File: src/rtl/product_accumulator.sv
// product_accumulator
//
// Sums COUNT consecutive unsigned 16-bit products into an ACC_W-bit accumulator
// and presents each completed sum as a registered result. Input and output both
// use valid/ready handshakes.
//
// Ports:
//   clk         single clock, all state changes on the rising edge
//   rst_n       synchronous active-low reset
//   clear       synchronous abort, drops the partial sum and any pending result
//   prod_valid  a product is presented on prod
//   prod_ready  a product is accepted this cycle (depends on state and rst_n only)
//   prod        unsigned product, zero-extended into the accumulator
//   res_valid   a completed sum is held on res
//   res_ready   downstream takes res this cycle
//   res         completed sum (registered)
//   res_ovf     sticky carry-out flag for the sum on res (registered)
//
// Configuration:
//   ACC_SATURATE_EN  when defined, a carry out of the accumulator clamps it to
//                    all ones for the rest of the group instead of wrapping.

module product_accumulator #(
    parameter int unsigned ACC_W = 24,
    parameter int unsigned COUNT = 8
) (
    input  logic             clk,
    input  logic             rst_n,
    input  logic             clear,
    input  logic             prod_valid,
    output logic             prod_ready,
    input  logic [15:0]      prod,
    output logic             res_valid,
    input  logic             res_ready,
    output logic [ACC_W-1:0] res,
    output logic             res_ovf
);

    localparam int unsigned CntW = $clog2(COUNT + 1);
    localparam logic [CntW-1:0] CntLast = CntW'(COUNT - 1);

    typedef enum logic [0:0] {StAccum, StHold} state_e;

    state_e           state_q, state_d;
    logic [ACC_W-1:0] acc_q, acc_d;
    logic [CntW-1:0]  cnt_q, cnt_d;
    logic             ovf_q, ovf_d;
    logic [ACC_W-1:0] res_q, res_d;
    logic             res_ovf_q, res_ovf_d;

    logic             accept;
    logic             last;
    logic [ACC_W:0]   sum;
    logic             carry;
    logic [ACC_W-1:0] acc_add;

    // Datapath helpers
    assign accept = (state_q == StAccum) && prod_valid;
    assign last   = (cnt_q == CntLast);
    assign sum    = {1'b0, acc_q} + {{(ACC_W - 15){1'b0}}, prod};
    assign carry  = sum[ACC_W];

`ifdef ACC_SATURATE_EN
    // Once clamped, any non-zero add carries again, so acc stays at all ones.
    assign acc_add = carry ? {ACC_W{1'b1}} : sum[ACC_W-1:0];
`else
    assign acc_add = sum[ACC_W-1:0];
`endif

    // State register
    always_ff @(posedge clk) begin
        if (!rst_n) begin
            state_q <= StAccum;
        end else begin
            state_q <= state_d;
        end
    end

    // Next-state logic
    always_comb begin
        state_d = state_q;
        unique case (state_q)
            StAccum: if (accept && last) state_d = StHold;
            StHold:  if (res_ready)      state_d = StAccum;
        endcase
        if (clear) begin
            state_d = StAccum;
        end
    end

    // Outputs
    always_comb begin
        prod_ready = rst_n && (state_q == StAccum);
        res_valid  = (state_q == StHold);
        res        = res_q;
        res_ovf    = res_ovf_q;
    end

    // Accumulator / result next-state
    always_comb begin
        acc_d     = acc_q;
        cnt_d     = cnt_q;
        ovf_d     = ovf_q;
        res_d     = res_q;
        res_ovf_d = res_ovf_q;
        if (clear) begin
            acc_d     = '0;
            cnt_d     = '0;
            ovf_d     = 1'b0;
            res_d     = '0;
            res_ovf_d = 1'b0;
        end else if (accept) begin
            if (last) begin
                // Final product: publish the sum and restart the group at zero.
                res_d     = acc_add;
                res_ovf_d = ovf_q | carry;
                acc_d     = '0;
                cnt_d     = '0;
                ovf_d     = 1'b0;
            end else begin
                acc_d = acc_add;
                cnt_d = cnt_q + 1'b1;
                ovf_d = ovf_q | carry;
            end
        end
    end

    always_ff @(posedge clk) begin
        if (!rst_n) begin
            acc_q     <= '0;
            cnt_q     <= '0;
            ovf_q     <= 1'b0;
            res_q     <= '0;
            res_ovf_q <= 1'b0;
        end else begin
            acc_q     <= acc_d;
            cnt_q     <= cnt_d;
            ovf_q     <= ovf_d;
            res_q     <= res_d;
            res_ovf_q <= res_ovf_d;
        end
    end

endmodule

File: config.mk
export PLATFORM = ihp-sg13g2
export DESIGN_NAME = product_accumulator
export DESIGN_NICKNAME = d
export VERILOG_FILES = /design/src/rtl/product_accumulator.sv
export SDC_FILE = /design/constraint.sdc
export NUM_CORES = 1
export LEC_CHECK = 0
export BUFFER_PORTS_ARGS = -buffer_cell sg13g2_buf_2
export CORE_ASPECT_RATIO = 0.5
export CORE_MARGIN = 35
export CORE_UTILIZATION = 45
export CTS_CLUSTER_DIAMETER = 120
export DETAILED_ROUTE_END_ITERATION = 10
export GPL_ROUTABILITY_DRIVEN = 0
export GPL_TIMING_DRIVEN = 0
export PLACE_DENSITY = 0.7
export SLEW_MARGIN = 10
export SYNTH_ARGS = -nofsm -noshare
export SYNTH_HDL_FRONTEND = slang
export SYNTH_SLANG_ARGS = --single-unit
File: constraint.sdc
create_clock -name clk -period 4.6 [get_ports clk]
set_clock_uncertainty 0.1 [all_clocks]
set_input_delay 0.46 -clock clk [delete_from_list [all_inputs] [get_ports clk]]
set_output_delay 0.46 -clock clk [all_outputs]
set_load 0.05 [all_outputs]
File: ihp-sg13g2_excerpts/config.mk
# Some lines of ihp-sg13g2/config.mk
# The design's config.mk overrides what is set with ?=.
export DONT_USE_CELLS += \
sg13g2_lgcp_1 \
sg13g2_sighold \
sg13g2_slgcp_1 \
sg13g2_dfrbp_2
export IO_PLACER_V ?= Metal2
export IO_PLACER_H ?= Metal3
export CORE_MARGIN ?= 17.5
export PLACE_DENSITY ?= 0.65
export MIN_ROUTING_LAYER    ?= Metal2
export MAX_ROUTING_LAYER    ?= Metal5
File: ihp-sg13g2_excerpts/tech.lef
# Some lines of ihp-sg13g2/lef/sg13g2_tech.lef
LAYER Metal2
  TYPE ROUTING ;
  DIRECTION VERTICAL ;
  PITCH 0.48 ;
  WIDTH 0.20 ;
END Metal2
LAYER Metal3
  TYPE ROUTING ;
  DIRECTION HORIZONTAL ;
  PITCH 0.42 ;
  WIDTH 0.20 ;
END Metal3
LAYER Metal4
  TYPE ROUTING ;
  DIRECTION VERTICAL ;
  PITCH 0.48 ;
  WIDTH 0.20 ;
END Metal4
LAYER Metal5
  TYPE ROUTING ;
  DIRECTION HORIZONTAL ;
  PITCH 0.42 ;
  WIDTH 0.20 ;
END Metal5
# Some lines of ihp-sg13g2/lef/sg13g2_stdcell.lef
SITE CoreSite
  CLASS CORE ;
  SIZE 0.48 BY 3.78 ;
END CoreSite
File: ihp-sg13g2_excerpts/setRC.tcl
# Some lines of ihp-sg13g2/setRC.tcl
# Resistance in kohm and capacitance in pF, per um of wire. Final timing uses extracted values instead.
set_layer_rc -layer Metal2 -resistance 2.53519E-03 -capacitance 1.69121E-04
set_layer_rc -layer Metal3 -resistance 1.54329E-03 -capacitance 1.82832E-04
set_layer_rc -layer Metal4 -resistance 6.31424E-04 -capacitance 1.66454E-04
set_layer_rc -layer Metal5 -resistance 6.84051E-04 -capacitance 8.57431E-05
set_wire_rc -signal -resistance 2.07259E-03 -capacitance 1.73072E-04
set_wire_rc -clock -resistance 2.48603E-03 -capacitance 1.44812E-04
File: ihp-sg13g2_excerpts/cells.lib
/* Excerpt of the cell library that the flow read, with its values unchanged. It holds, for a
   selection of cell families, the type with the most instances after synthesis (run 1). Some cells
   of the worst setup path after synthesis (run 1) are included. Some of that path's arcs have their
   delay table, in full. Where several tables fit an arc's edges, the slowest sets its delay; tables
   that set no delay on this path are left out. Everything else is left out. */
/* ihp-sg13g2/lib/sg13g2_stdcell_typ_1p20V_25C.lib */
library (sg13g2_stdcell_typ_1p20V_25C) {
  delay_model : table_lookup;
  capacitive_load_unit (1,pf);
  leakage_power_unit : "1pW";
  time_unit : "1ns";
  voltage_unit : "1V";
  nom_temperature : 25;
  nom_voltage : 1.2;
  operating_conditions (sg13g2_stdcell_typ_1p20V_25C) {
    process : 1;
    temperature : 25;
    voltage : 1.2;
  }
  lu_table_template (TIMING_DELAY_7x7ds1) {
    variable_1 : input_net_transition;
    variable_2 : total_output_net_capacitance;
  }
  cell (sg13g2_and3_2) {
    area : 12.7008;
    pin (X) {
      direction : "output";
      function : "(A*B*C)";
      timing () {
        related_pin : "B";
        timing_sense : positive_unate;
        timing_type : combinational;
        cell_rise (TIMING_DELAY_7x7ds1) {
          index_1 ("0.0186, 0.0966, 0.174, 0.3294, 0.6408, 1.263, 2.5074");
          index_2 ("0.001, 0.0468, 0.078, 0.1296, 0.216, 0.36, 0.6");
          values ( \
            "0.121094, 0.210044, 0.255274, 0.32805, 0.448608, 0.648675, 0.982184", \
            "0.153584, 0.242931, 0.288392, 0.361214, 0.481827, 0.681967, 1.01656", \
            "0.179479, 0.270298, 0.315952, 0.388795, 0.509439, 0.709676, 1.04321", \
            "0.220003, 0.314374, 0.360346, 0.433504, 0.554166, 0.754666, 1.08818", \
            "0.280307, 0.381701, 0.428512, 0.500585, 0.62096, 0.820976, 1.15489", \
            "0.364509, 0.480918, 0.528895, 0.600924, 0.720674, 0.920686, 1.25366", \
            "0.480071, 0.618376, 0.672422, 0.747682, 0.869313, 1.06818, 1.39952" \
          );
        }
      }
    }
    pin (A) {
      direction : "input";
      capacitance : 0.00255446;
    }
    pin (B) {
      direction : "input";
      capacitance : 0.00252396;
    }
    pin (C) {
      direction : "input";
      capacitance : 0.00252784;
    }
  }
  cell (sg13g2_dfrbpq_1) {
    area : 48.9888;
    cell_leakage_power : 510.516;
    pin (Q) {
      direction : "output";
      function : "IQ";
    }
    pin (CLK) {
      direction : "input";
      capacitance : 0.00276968;
    }
    pin (D) {
      direction : "input";
      capacitance : 0.00141962;
    }
    pin (RESET_B) {
      direction : "input";
      capacitance : 0.00508666;
    }
    ff (IQ,IQN) {
      clear : "RESET_B'";
      clocked_on : "CLK";
      next_state : "D";
    }
  }
  cell (sg13g2_nand2_1) {
    area : 7.2576;
    cell_leakage_power : 81.2456;
    pin (Y) {
      direction : "output";
      function : "!(A*B)";
    }
    pin (A) {
      direction : "input";
      capacitance : 0.00288593;
    }
    pin (B) {
      direction : "input";
      capacitance : 0.00297812;
    }
  }
  cell (sg13g2_nor2_1) {
    area : 7.2576;
    cell_leakage_power : 82.9235;
    pin (Y) {
      direction : "output";
      function : "!(A+B)";
    }
    pin (A) {
      direction : "input";
      capacitance : 0.00304068;
    }
    pin (B) {
      direction : "input";
      capacitance : 0.00291906;
    }
  }
  cell (sg13g2_o21ai_1) {
    area : 9.072;
    cell_leakage_power : 126.64;
    pin (Y) {
      direction : "output";
      function : "!((A1+A2)*B1)";
      timing () {
        related_pin : "B1";
        timing_sense : negative_unate;
        timing_type : combinational;
        when : "(!A1 * A2)";
        cell_rise (TIMING_DELAY_7x7ds1) {
          index_1 ("0.0186, 0.0966, 0.174, 0.3294, 0.6408, 1.263, 2.5074");
          index_2 ("0.001, 0.0234, 0.039, 0.0648, 0.108, 0.18, 0.3");
          values ( \
            "0.0262113, 0.103863, 0.156151, 0.242507, 0.386914, 0.627693, 1.0289", \
            "0.049992, 0.147256, 0.200681, 0.287231, 0.43188, 0.672791, 1.0747", \
            "0.0625123, 0.18345, 0.241251, 0.329751, 0.474512, 0.715363, 1.11694", \
            "0.0802571, 0.241576, 0.311932, 0.411152, 0.56194, 0.803997, 1.20556", \
            "0.103777, 0.328262, 0.421662, 0.547293, 0.722422, 0.979961, 1.38616", \
            "0.13537, 0.446501, 0.576663, 0.744918, 0.972709, 1.28196, 1.72688", \
            "0.176977, 0.604649, 0.788552, 1.02673, 1.33513, 1.7471, 2.29607" \
          );
        }
      }
    }
    pin (A1) {
      direction : "input";
      capacitance : 0.00337155;
    }
    pin (A2) {
      direction : "input";
      capacitance : 0.0033406;
    }
    pin (B1) {
      direction : "input";
      capacitance : 0.00320963;
    }
  }
}
Yosys cells after proc, flatten, opt, wreduce, memory -nomap -nowiden --
Cells that the tools add are included.
Storage, ports and cells: register bits 55, output and inout bits 27, logic and storage cells 23
Operators by class: bitwise operators 3, multiplexer cells 6, reductions and logical operators 5, $add $sub $neg 2, equality and inequality tests 1
Operator list (count):
- 24-bit by 16-bit adder with 25-bit output | 1
- 24-bit two-way mux | 1
- 4-bit by 1-bit adder with 4-bit output (second input constant) | 1
- 4-bit by 3-bit equality test with 1-bit output (second input constant) | 1
- 4-bit two-way mux | 1
- 1-bit logical AND | 3
- 1-bit two-way mux | 3
- 1-bit inverter | 2
- 1-bit one-hot mux with 2 select lines | 1
- 2-bit AND reduction | 1
- 2-bit OR reduction | 1
- 1-bit bitwise OR | 1

Longest topological paths before layout --
Gate-level depths: netlist (run 1).
depth in word-level cells 5, mapped depth 14, mapped depth without buffers 9

Worst setup path before layout (run 1) --
Ideal clock, no wire load.
path kind input-to-reg, from in prod[1], to reg acc_q[17], path buffers 4, library setup time 127 ps, data arrival time 1843 ps, data required time 4373 ps, setup slack 2530 ps, stages on the path 13, path through a22oi_1 -> o21ai_1 -> a21oi_2 -> o21ai_1 -> buf_4 -> a21o_2 -> buf_8 -> and3_2 -> o21ai_1 -> buf_4 -> buf_16 -> or4_1 -> o21ai_1
On the way: cells in the longest elaborated chain, start to end 2
RTL lines:
- start: declaration | line 32 | input logic [15:0] prod,
- 24-bit by 16-bit adder with 25-bit output | line 60 | assign sum = {1'b0, acc_q} + {{(ACC_W - 15){1'b0}}, prod};
- 24-bit two-way mux | line 113 | if (last) begin
- end signal: assignment | line 130 | acc_q <= '0;
- end signal: assignment | line 136 | acc_q <= acc_d;
- end: declaration | line 45 | logic [ACC_W-1:0] acc_q, acc_d;
Every way passes these cells. A chain may end at the register's enable or synchronous reset.

Worst setup path in the final report (run 1) --
from reg cnt_q[2], to reg res_q[11] (netlist: res[11])
On the way: cells in the longest elaborated chain, start to end 2
RTL lines:
- start: declaration | line 46 | logic [CntW-1:0] cnt_q, cnt_d;
- start signal: assignment | line 137 | cnt_q <= cnt_d;
- 4-bit by 3-bit equality test with 1-bit output | line 59 | assign last = (cnt_q == CntLast);
- 2-bit AND reduction (no line)
- end signal: assignment | line 139 | res_q <= res_d;
- end: declaration | line 48 | logic [ACC_W-1:0] res_q, res_d;
Every way passes these cells.

The excerpt's cells in the synthesized netlist (run 1) --
Cells by type:
- nand2_1 | count 58, area 420.9 µm²
- dfrbpq_1 | count 55, area 2694.4 µm²
- o21ai_1 | count 51, area 462.7 µm²
- nor2_1 | count 32, area 232.2 µm²
- and3_2 | count 1, area 12.7 µm²
- other types (30) | count 295, area 3100.4 µm²
- all cells | count 492, area 6923.3 µm²

Slew, load and delay along the worst setup path after synthesis (run 1) --
Ideal clock, no wire load.
Start of the path: path kind input-to-reg, input arrival 0.4600 ns
Arcs:
- a22oi_1 | arc A2 -> Y, edge in and out rise -> fall, input transition 0.0000 ns, fanout 2, load 0.0060 pF, cell delay 0.0620 ns, arrival at the output 0.5220 ns
- o21ai_1 | arc A2 -> Y, edge in and out fall -> rise, input transition 0.0705 ns, fanout 4, load 0.0168 pF, cell delay 0.1921 ns, arrival at the output 0.7141 ns
- a21oi_2 | arc A1 -> Y, edge in and out rise -> fall, input transition 0.2009 ns, fanout 4, load 0.0121 pF, cell delay 0.1180 ns, arrival at the output 0.8321 ns
- o21ai_1 | arc A1 -> Y, edge in and out fall -> rise, input transition 0.0835 ns, fanout 1, load 0.0039 pF, cell delay 0.1110 ns, arrival at the output 0.9431 ns
- buf_4 | arc A -> X, edge in and out rise -> rise, input transition 0.0824 ns, fanout 6, load 0.0180 pF, cell delay 0.1190 ns, arrival at the output 1.0621 ns
- a21o_2 | arc A1 -> X, edge in and out rise -> rise, input transition 0.0376 ns, fanout 1, load 0.0087 pF, cell delay 0.1086 ns, arrival at the output 1.1707 ns
- buf_8 | arc A -> X, edge in and out rise -> rise, input transition 0.0373 ns, fanout 5, load 0.0141 pF, cell delay 0.0701 ns, arrival at the output 1.2408 ns
- and3_2 | arc B -> X, edge in and out rise -> rise, input transition 0.0216 ns, fanout 4, load 0.0130 pF, cell delay 0.1456 ns, arrival at the output 1.3864 ns
- o21ai_1 | arc A1 -> Y, edge in and out rise -> fall, input transition 0.0584 ns, fanout 1, load 0.0036 pF, cell delay 0.0713 ns, arrival at the output 1.4577 ns
- buf_4 | arc A -> X, edge in and out fall -> fall, input transition 0.0450 ns, fanout 7, load 0.0312 pF, cell delay 0.0961 ns, arrival at the output 1.5538 ns
- buf_16 | arc A -> X, edge in and out fall -> fall, input transition 0.0390 ns, fanout 10, load 0.0315 pF, cell delay 0.0783 ns, arrival at the output 1.6321 ns
- or4_1 | arc C -> X, edge in and out fall -> fall, input transition 0.0226 ns, fanout 1, load 0.0031 pF, cell delay 0.1757 ns, arrival at the output 1.8078 ns
- o21ai_1 | arc B1 -> Y, edge in and out fall -> rise, input transition 0.0425 ns, fanout 1, load 0.0014 pF, cell delay 0.0350 ns, arrival at the output 1.8429 ns
At the end point: data arrival time 1.8429 ns, data required time 4.3733 ns, setup slack 2.5304 ns

==> impl_metrics.yaml, run 1 <==
pwr:
  power_leakage_nw: 431
  clkPwrFrac_pct: 25.6
  power.total_mw: 1.02
  powerDensity_nw_per_um2: 126
  ir_drop_uv: 1670
  combPwrFrac_pct: 10.0
  power.switching_mw: 0.181
  p_int_mw: 0.838
  swShare_pct: 17.8
  seq_power_share_pct: 64.4
clock_network:
  cts_tree: "done"
  clock-sinks: 55
  clockBufferDepth: 2
  cts_root_buf: "buf_8"
  htreeDepth: 3
  clk_pin_slew_ns: 0.03
  cts_hold_buf: 0
  cts_buffers: 9
  cts_resized: 0
  clock_latency_ns: 0.18
  postCtsSetupRepairBufs: 0
setup_path:
  crit_buf_inv: 6
  crit_chain: "nor2b_1, nand2_1, buf_1, buf_1, nor2_1, nand2_1, buf_1, buf_1, buf_1, buf_1, o21ai_1"
  critical-path-max-stage-delay_ns: 0.25
  crit_slowest_cell: "nor2b_1"
  crit_path_frequent_cell: "buf_1"
  path_delay_family: "buffers and inverters"
  cp_max_fo: 8
  critPathArrivalTime_ns: 2.35
  crit_path_start_kind: "flip-flop"
  endpoint_kind: "flip-flop"
  critPathKind: "flip-flop to flip-flop"
  required_ns: 4.54
detailed_routing:
  vias: 3590
  first_iter_violations: 167
  via_per_inst: 5.77
  drt_first_pass_iters: 4
  drc: 0
  avgRoutedWirePerCell_um: 24.0
  final_antenna_net_count: 0
  routed_wl_um: 14900
global_routing:
  grt_overflow_total: 0
  grt_use_metal2_pct: 12.3
  antenna_found_initial: 0
  grtUsagemetal3_pct: 8.49
  grt.total_usage_pct: 5.09
  grt_first_pass_wirelength_um: 22900
  gr-usage-metal4_pct: 0
  busiest_layer: "Metal2"
  grt_pass1_vias: 3551
  grt_max_degree: 9
layout:
  final_common_cell: "nand2_1"
  finalNonFillerCells: 622
  post-route-util_pct: 55.6
  num_antenna_cells: 0
  drive_gt1_share_pct: 12.7
  layout_common_cells: "nand2_1 (58), dfrbpq_1 (55), tiehi (55)"
  area_delta_synth_final_pct: 16.9
  nets: 644
  fillers: 884
  fin_area_um2: 8090
sta:
  fin_ws_ns: 2.20
  fin_setup_tns_ns: 0
  maxSlewHeadroom_pct: 79.5
  setup_viol: 0
  fin_hold_ws_ns: 0.179
  period_minus_slack_ns: 2.40
  grt_setup_unrepaired: "false"
  fmax_mhz: 416
  drv_fanout: 0
  worst_pin_slew_ns: 0.513
  hold_violations: 0
  finalMaxSlewViolations: 0
  fin_crit_sh_pct: 52.2
run:
  maxCapViolations: 0
floorplan:
  floorplan.initialDensity_pct: 47.5
  dieHeight_um: 158
  core_um2: 14600
  fp.dieW_um: 245
  num_rows: 22
  die-area_um2: 38700
  ios: 48
  nWellTaps: 0
yosys:
  yosysUniqueCellTypes: 35
  synth_seq_cells: 55
  ys_top_cells_by_area: "dfrbpq_1 (39%), o21ai_1 (6.7%), nand2_1 (6.1%), xnor2_1 (4.0%), nor3_1 (3.9%)"
  synth_cells: 492
  synth.top_cell.area_share_pct: 38.9
  syn_area_per_cell_um2: 14.1
  yosys.area.top_type: "dfrbpq_1"
  post_synth_instance_area_um2: 6920
  yosysWarnings: 1
  ys_seq_area_share_pct: 38.9
hold_path:
  hp-class: "flip-flop to flip-flop"
placement:
  place_ws_ns: 2.03
  place_inst: 612
  port_buffers: 45
  placed_area_um2: 7880
  place_hpwl_um: 12000
status:
  outcome: "complete, no violations"
-- path summary, 6_finish.rpt --
check                start       end  slack, ns  cells past startpoint
setup / recovery  cnt_q[2]   res[11]       2.20                     11
hold / removal    cnt_q[3]  cnt_q[3]       0.18                      1
setup reg to reg  cnt_q[2]   res[11]       2.20                     11
hold reg to reg   cnt_q[3]  cnt_q[3]       0.18                      1
-- layer usage --
| metal | share of wire (%) | routed length [µm] | up-vias |
|---|---|---|---|
| Metal5 | 0.23 | 35 | - |
| Metal4 | 3.1 | 456 | 3 |
| Metal3 | 45 | 6630 | 76 |
| Metal2 | 52 | 7780 | 1579 |
| Metal1 | - | - | 1932 |
-- synthesized netlist by cell type (all sizes together) --
library cell   n
a21o          17
a21oi         28
a221oi         7
a22oi         11
and2          14
and3           4
and4           2
buf           44
dfrbpq        55
inv           24
nand2         58
nand2b        10
nand3         25
nand3b         4
nand4          7
nor2          32
nor2b          7
nor3          30
nor4           5
o21ai         51
or2           10
or3            5
or4            9
tiehi          1
xnor2         19
xor2          13
-- cell families after synthesis --
group                     after synthesis  synth area share (%)
xor gates and xnor gates               32                  6.71
buffers and inverters                  68                  8.52
other                                   1                 0.105
and+or+nand+nor                       222                  28.7
DFF                                    55                  38.9
AOI/OAI and AO/OA                     114                  17.0
-- state kept, by name (all words and copies together) (netlist names) --
signal	count
acc_q	24
cnt_q	4
ovf_q	1
res	24
res_ovf	1
res_valid	1
-- power groups by stage --
stage	sequential (mW)	combinational (mW)	clock, mW
2_1_floorplan	0.663	0.0718	0
3_3_place_gp	0.663	0.0956	0
3_5_place_dp	0.663	0.0997	0
4_1_cts	0.657	0.100	0.270
5_1_grt	0.657	0.113	0.285
6_report	0.657	0.102	0.261
-- area by class of cell --
class | instances | area (µm²) | share of cell area, %
Sequential cell | 55 | 2690 | 33.3
Timing Repair Buffer | 66 | 561 | 6.93
Multi-Input combinational cell | 368 | 3630 | 44.9
Buffer | 44 | 459 | 5.67
Clock buffer | 9 | 212 | 2.62
Inverter | 24 | 131 | 1.61
Clock inverter | 1 | 5.44 | 0.0672
Tie cell | 55 | 399 | 4.93
Power figures use the tool's default switching activity.
==> inputs of run 2 (changes only) <==
==> constraint.sdc (replaced) <==
create_clock -name clk -period 2.3 [get_ports clk]
set_clock_uncertainty 0.1 [all_clocks]
set_input_delay 0.23 -clock clk [delete_from_list [all_inputs] [get_ports clk]]
set_output_delay 0.23 -clock clk [all_outputs]
set_load 0.05 [all_outputs]
==> run 2 against run 1 <==
Against the previous run: clock power is 100% higher; global-route usage about the same; non-clock buffer count rose by 2; flip-flop and latch count stayed put; routed wire length rose by 0.20%; hold slack got worse by 0.035 ns; sequential share of layout area fell by 0.13 points; die area unchanged; core utilization is 0.22 points higher; total power increased by 100%; first-iteration DRC count increased by 6.0%; critical path type unchanged.
==> impl_metrics.yaml, run 2 (synthesis gave the netlist of run 1 again) <==
global_routing:
  grt.total_usage_pct: 5.09
  grt_first_pass_wirelength_um: 22900
  grt_max_degree: 9
  grt_overflow_total: 0
  grt_pass1_vias: 3552
  antenna_found_initial: 0
pwr:
  power_leakage_nw: 429
  power.switching_mw: 0.362
  clkPwrFrac_pct: 25.6
  ir_drop_uv: 4740
  swShare_pct: 17.7
  powerDensity_nw_per_um2: 251
  seq_power_share_pct: 64.4
  p_int_mw: 1.68
  combPwrFrac_pct: 10.0
layout:
  drive_gt1_share_pct: 13.8
  final_common_cell: "nand2_1"
  fillers: 882
  nets: 646
  layout_common_cells: "nand2_1 (57), dfrbpq_1 (55), tiehi (55)"
  area_delta_synth_final_pct: 17.4
  num_antenna_cells: 0
  finalNonFillerCells: 624
  fin_area_um2: 8130
sta:
  drv_fanout: 0
  maxSlewHeadroom_pct: 79.0
  setup_viol: 0
  period_minus_slack_ns: 2.15
  worst_pin_slew_ns: 0.526
  hold_violations: 0
  finalMaxSlewViolations: 0
  fmax_mhz: 465
  fin_crit_sh_pct: 93.5
  grt_setup_unrepaired: "false"
  fin_ws_ns: 0.148
status:
  outcome: "complete, no violations"
setup_path:
  path_delay_family: "compound AO/OA/AOI/OAI gates"
  cp_max_fo: 8
  crit_slowest_cell: "dfrbpq_1"
  endpoint_kind: "flip-flop"
  critical-path-max-stage-delay_ns: 0.23
  critPathKind: "flip-flop to flip-flop"
  critPathArrivalTime_ns: 2.10
  crit_chain: "a22oi_1, o21ai_1, buf_2, a21oi_2, o21ai_1, buf_4, a21o_2, buf_8, and3_2, o21ai_1, buf_4, buf_16, buf_2, or4_1, o21ai_1"
  required_ns: 2.25
  crit_path_start_kind: "flip-flop"
  crit_buf_inv: 6
  crit_path_frequent_cell: "o21ai_1"
placement:
  placed_area_um2: 7880
  port_buffers: 45
  place_hpwl_um: 12000
  place_inst: 612
  place_ws_ns: -0.0957
clock_network:
  cts_hold_buf: 0
  cts_buffers: 9
  clock_latency_ns: 0.18
  cts_tree: "done"
  clockBufferDepth: 2
  htreeDepth: 3
  clk_pin_slew_ns: 0.03
  clock-sinks: 55
  cts_root_buf: "buf_8"
detailed_routing:
  first_iter_violations: 177
  wl_metal3_um: 6610
  avgRoutedWirePerCell_um: 23.9
  wl_metal4_um: 522
  drt_first_pass_iters: 4
  wl_metal2_um: 7770
  final_antenna_net_count: 0
  drc: 0
  via_per_inst: 5.77
  routed_wl_um: 14900
  vias: 3602
floorplan:
  core_um2: 14600
  fp.dieW_um: 245
  floorplan.initialDensity_pct: 47.5
  nWellTaps: 0
  dieHeight_um: 158
  num_rows: 22
  ios: 48
  die-area_um2: 38700
hold_path:
  hp-class: "input pin to flip-flop"
run:
  maxCapViolations: 0
==> run 2: cell types whose count changed in the layout (fill, tap and decap cells not counted), sizes merged <==
| cell | change |
|---|---|
| buf | +2 |
==> run 2: through the flow <==
stage	TNS (ns)	hold WS [ns]	util [%]	power [mW]
6_report	0	0.144	55.8	2.04
5_1_grt	0	0.140	55.8	2.11
4_1_cts	0	0.131	55.6	2.05
3_5_place_dp	-0.786	0.171	54.1	1.53
3_3_place_gp	0	0.169	53.0	1.52
2_1_floorplan	0	0.159	-	1.47
==> run 2: power groups by stage <==
| stage | Combinational [mW] | Sequential (mW) | Clock [mW] |
|---|---|---|---|
| after floorplan | 0.144 | 1.33 | 0 |
| after global placement | 0.191 | 1.33 | 0 |
| after detailed placement | 0.199 | 1.33 | 0 |
| after CTS | 0.201 | 1.31 | 0.540 |
| after global routing | 0.226 | 1.31 | 0.569 |
| final | 0.204 | 1.31 | 0.522 |
==> run 2: worst min-delay path, cell delays in order <==
cell      delay, ns
buf_2          0.05
nand2b_1       0.06
o21ai_1        0.05
==> run 2: metal layers <==
| layer | share of wire, % | vias up | GRT usage, % |
|---|---|---|---|
| Metal1 | - | 1937 | - |
| Metal2 | 52 | 1575 | 12.3 |
| Metal3 | 44 | 87 | 8.49 |
| Metal4 | 3.5 | 3 | 0 |
| Metal5 | 0.23 | - | 0 |
==> run 2: area by class of cell <==
| type | count | area (µm²) | share of cell area, % |
|---|---|---|---|
| plain buffers | 44 | 459 | 5.65 |
| clock buffers | 9 | 212 | 2.61 |
| clock inverters | 1 | 5.44 | 0.0670 |
| inverters | 24 | 131 | 1.61 |
| multi-input cells | 368 | 3640 | 44.8 |
| flip-flops and latches | 55 | 2690 | 33.2 |
| tie cells | 55 | 399 | 4.91 |
| repair buffers | 68 | 582 | 7.17 |
==> run 2: repair_timing <==
item	4_1_cts	5_1_grt
gates resized for setup	2	4
setup endpoints to repair	8	20
cloned	0	0
setup buffers	0	2
pin swaps	0	1
==> run 2: final timing paths <==
| path | startpoint | endpoint | slack, ns | cells after the start |
|---|---|---|---|---|
| worst max register to register | acc_q[1] | acc_q[17] | 0.15 | 15 |
| worst min-delay path | res_ready | res_valid | 0.14 | 3 |
| worst max-delay path | acc_q[1] | acc_q[17] | 0.15 | 15 |
| worst min register to register | res[4] | res[4] | 0.19 | 2 |
==> inputs of run 3 (changes only) <==
--- a/config.mk
+++ b/config.mk
@@ -10,6 +10,7 @@
 export CORE_MARGIN = 35
 export CORE_UTILIZATION = 45
 export CTS_CLUSTER_DIAMETER = 120
+export CTS_CLUSTER_SIZE = 6
 export DETAILED_ROUTE_END_ITERATION = 10
 export GPL_ROUTABILITY_DRIVEN = 0
 export GPL_TIMING_DRIVEN = 0
==> constraint.sdc (replaced) <==
create_clock -name clk -period 2.5 [get_ports clk]
set_clock_uncertainty 0.1 [all_clocks]
set_input_delay 0.25 -clock clk [delete_from_list [all_inputs] [get_ports clk]]
set_output_delay 0.25 -clock clk [all_outputs]
set_load 0.05 [all_outputs]
==> run 3 against run 2 <==
Against the previous run: clock power is 7.9% lower; setup slack improved by 0.079 ns; sequential power fell by 8%; total power shrank 8.0%; critical endpoint unchanged; via count decreased by 0.64%; global-route usage about the same; non-clock buffer count down 2; maximum frequency shrank 5.3%; first-iteration DRC count rose by 6.2%; largest power group unchanged.
==> impl_metrics.yaml, run 3 (synthesis gave the netlist of run 1 again) <==
floorplan:
  floorplan.initialDensity_pct: 47.5
  ios: 48
  die-area_um2: 38700
  fp.dieW_um: 245
  core_um2: 14600
  nWellTaps: 0
  dieHeight_um: 158
  num_rows: 22
sta:
  period_minus_slack_ns: 2.27
  setup_viol: 0
  grt_setup_unrepaired: "false"
  fin_ws_ns: 0.228
  fin_setup_tns_ns: 0
  finalMaxSlewViolations: 0
  fmax_mhz: 440
  fin_crit_sh_pct: 90.9
  drv_fanout: 0
  hold_violations: 0
  maxSlewHeadroom_pct: 79.4
  worst_pin_slew_ns: 0.515
detailed_routing:
  vias: 3579
  drt_first_pass_iters: 4
  routed_wl_um: 14900
  drc: 0
  via_per_inst: 5.75
  avgRoutedWirePerCell_um: 24.0
  final_antenna_net_count: 0
  first_iter_violations: 188
global_routing:
  grt_pass1_vias: 3551
  grt_first_pass_wirelength_um: 22900
  antenna_found_initial: 0
  grt_overflow_total: 0
  grt_max_degree: 9
  grt.total_usage_pct: 5.09
pwr:
  ir_drop_uv: 3090
  powerDensity_nw_per_um2: 232
  power_leakage_nw: 429
layout:
  fillers: 886
  nets: 644
  final_common_cell: "nand2_1"
  area_delta_synth_final_pct: 17.0
  layout_common_cells: "nand2_1 (57), dfrbpq_1 (55), tiehi (55)"
  drive_gt1_share_pct: 13.0
  num_antenna_cells: 0
run:
  maxCapViolations: 0
clock_network:
  cts_tree: "done"
  cts_root_buf: "buf_8"
  postCtsSetupRepairBufs: 0
  clock_latency_ns: 0.18
  clockBufferDepth: 2
  cts_buffers: 9
  htreeDepth: 3
  clock-sinks: 55
  clk_pin_slew_ns: 0.03
setup_path:
  critical-path-max-stage-delay_ns: 0.23
  path_delay_family: "compound AO/OA/AOI/OAI gates"
  crit_slowest_cell: "dfrbpq_1"
  crit_chain: "a22oi_1, o21ai_1, a21oi_2, o21ai_1, buf_4, a21o_2, buf_8, and3_2, o21ai_1, buf_4, buf_16, buf_1, or4_1, o21ai_1"
  ff2ff_setup_slack_ns: 0.23
  r2r-start: "acc_q[1]"
  crit_end: "acc_q[17]"
  required_ns: 2.45
  endpoint_kind: "flip-flop"
  critPathKind: "flip-flop to flip-flop"
  critPathArrivalTime_ns: 2.22
  r2r_cells: 14
  crit_path_start_kind: "flip-flop"
  path_depth: 14
  crit_start: "acc_q[1]"
  crit_buf_inv: 5
  cp_max_fo: 8
  crit_path_frequent_cell: "o21ai_1"
  r2r-end: "acc_q[17]"
placement:
  place_hpwl_um: 12000
  port_buffers: 45
  place_ws_ns: 0.104
hold_path:
  holdCritStartpoint: "res_ready"
  hp-class: "input pin to flip-flop"
status:
  outcome: "complete, no violations"
run 3: cell types whose count changed in the layout (fill, tap and decap cells not counted):
cell / change
buf_2: -4
nor2b_2: -1
nor2b_1: +1
buf_1: +2
run 3: layout make-up:
class | count | area (µm²) | area share, %
inverter | 24 | 131 | 1.61
timing repair buffer | 66 | 561 | 6.92
multi-input combinational | 368 | 3640 | 44.9
buffer | 44 | 459 | 5.67
tie | 55 | 399 | 4.93
sequential | 55 | 2690 | 33.3
clock buffer | 9 | 212 | 2.62
clock inverter | 1 | 5.44 | 0.0672
run 3: worst min-delay path by stage:
stage               slack, ns         to  depth (start not counted)
global route             0.16  res_valid                          3
floorplan                0.16   cnt_q[3]                          1
global placement         0.17   cnt_q[3]                          1
finish                   0.16  res_valid                          3
CTS                      0.15  res_valid                          3
detailed placement       0.17   cnt_q[3]                          1
run 3: per-layer routing:
layer	GRT usage, %	wire, µm
Metal2	12.3	7830
Metal3	8.49	6650
Metal4	0	391
Metal5	0	35
run 3: timing repair:
item	in CTS	in global routing
gates resized for setup	0	2
setup endpoints to repair	0	8
hold buffers	0	0
run 3: worst min-delay path, cell delays in order:
cell	delay [ns]
buf_2	0.05
nand2b_1	0.06
o21ai_1	0.05
run 3: report_power, final:
group | internal (mW) | switching, mW
logic | 0.0719 | 0.115
registers | 1.20 | 0.00429
clock network | 0.266 | 0.214
run 3: per-stage QoR:
step	std cells	hold slack [ns]	utilization (%)	instance area, µm²	power, mW
after floorplan	546	0.159	-	7320	1.35
after global placement	591	0.169	53.0	7720	1.40
after detailed placement	612	0.171	54.1	7880	1.40
after CTS	622	0.151	55.6	8090	1.89
after global routing	622	0.160	55.6	8100	1.94
final	622	0.165	55.6	8100	1.88
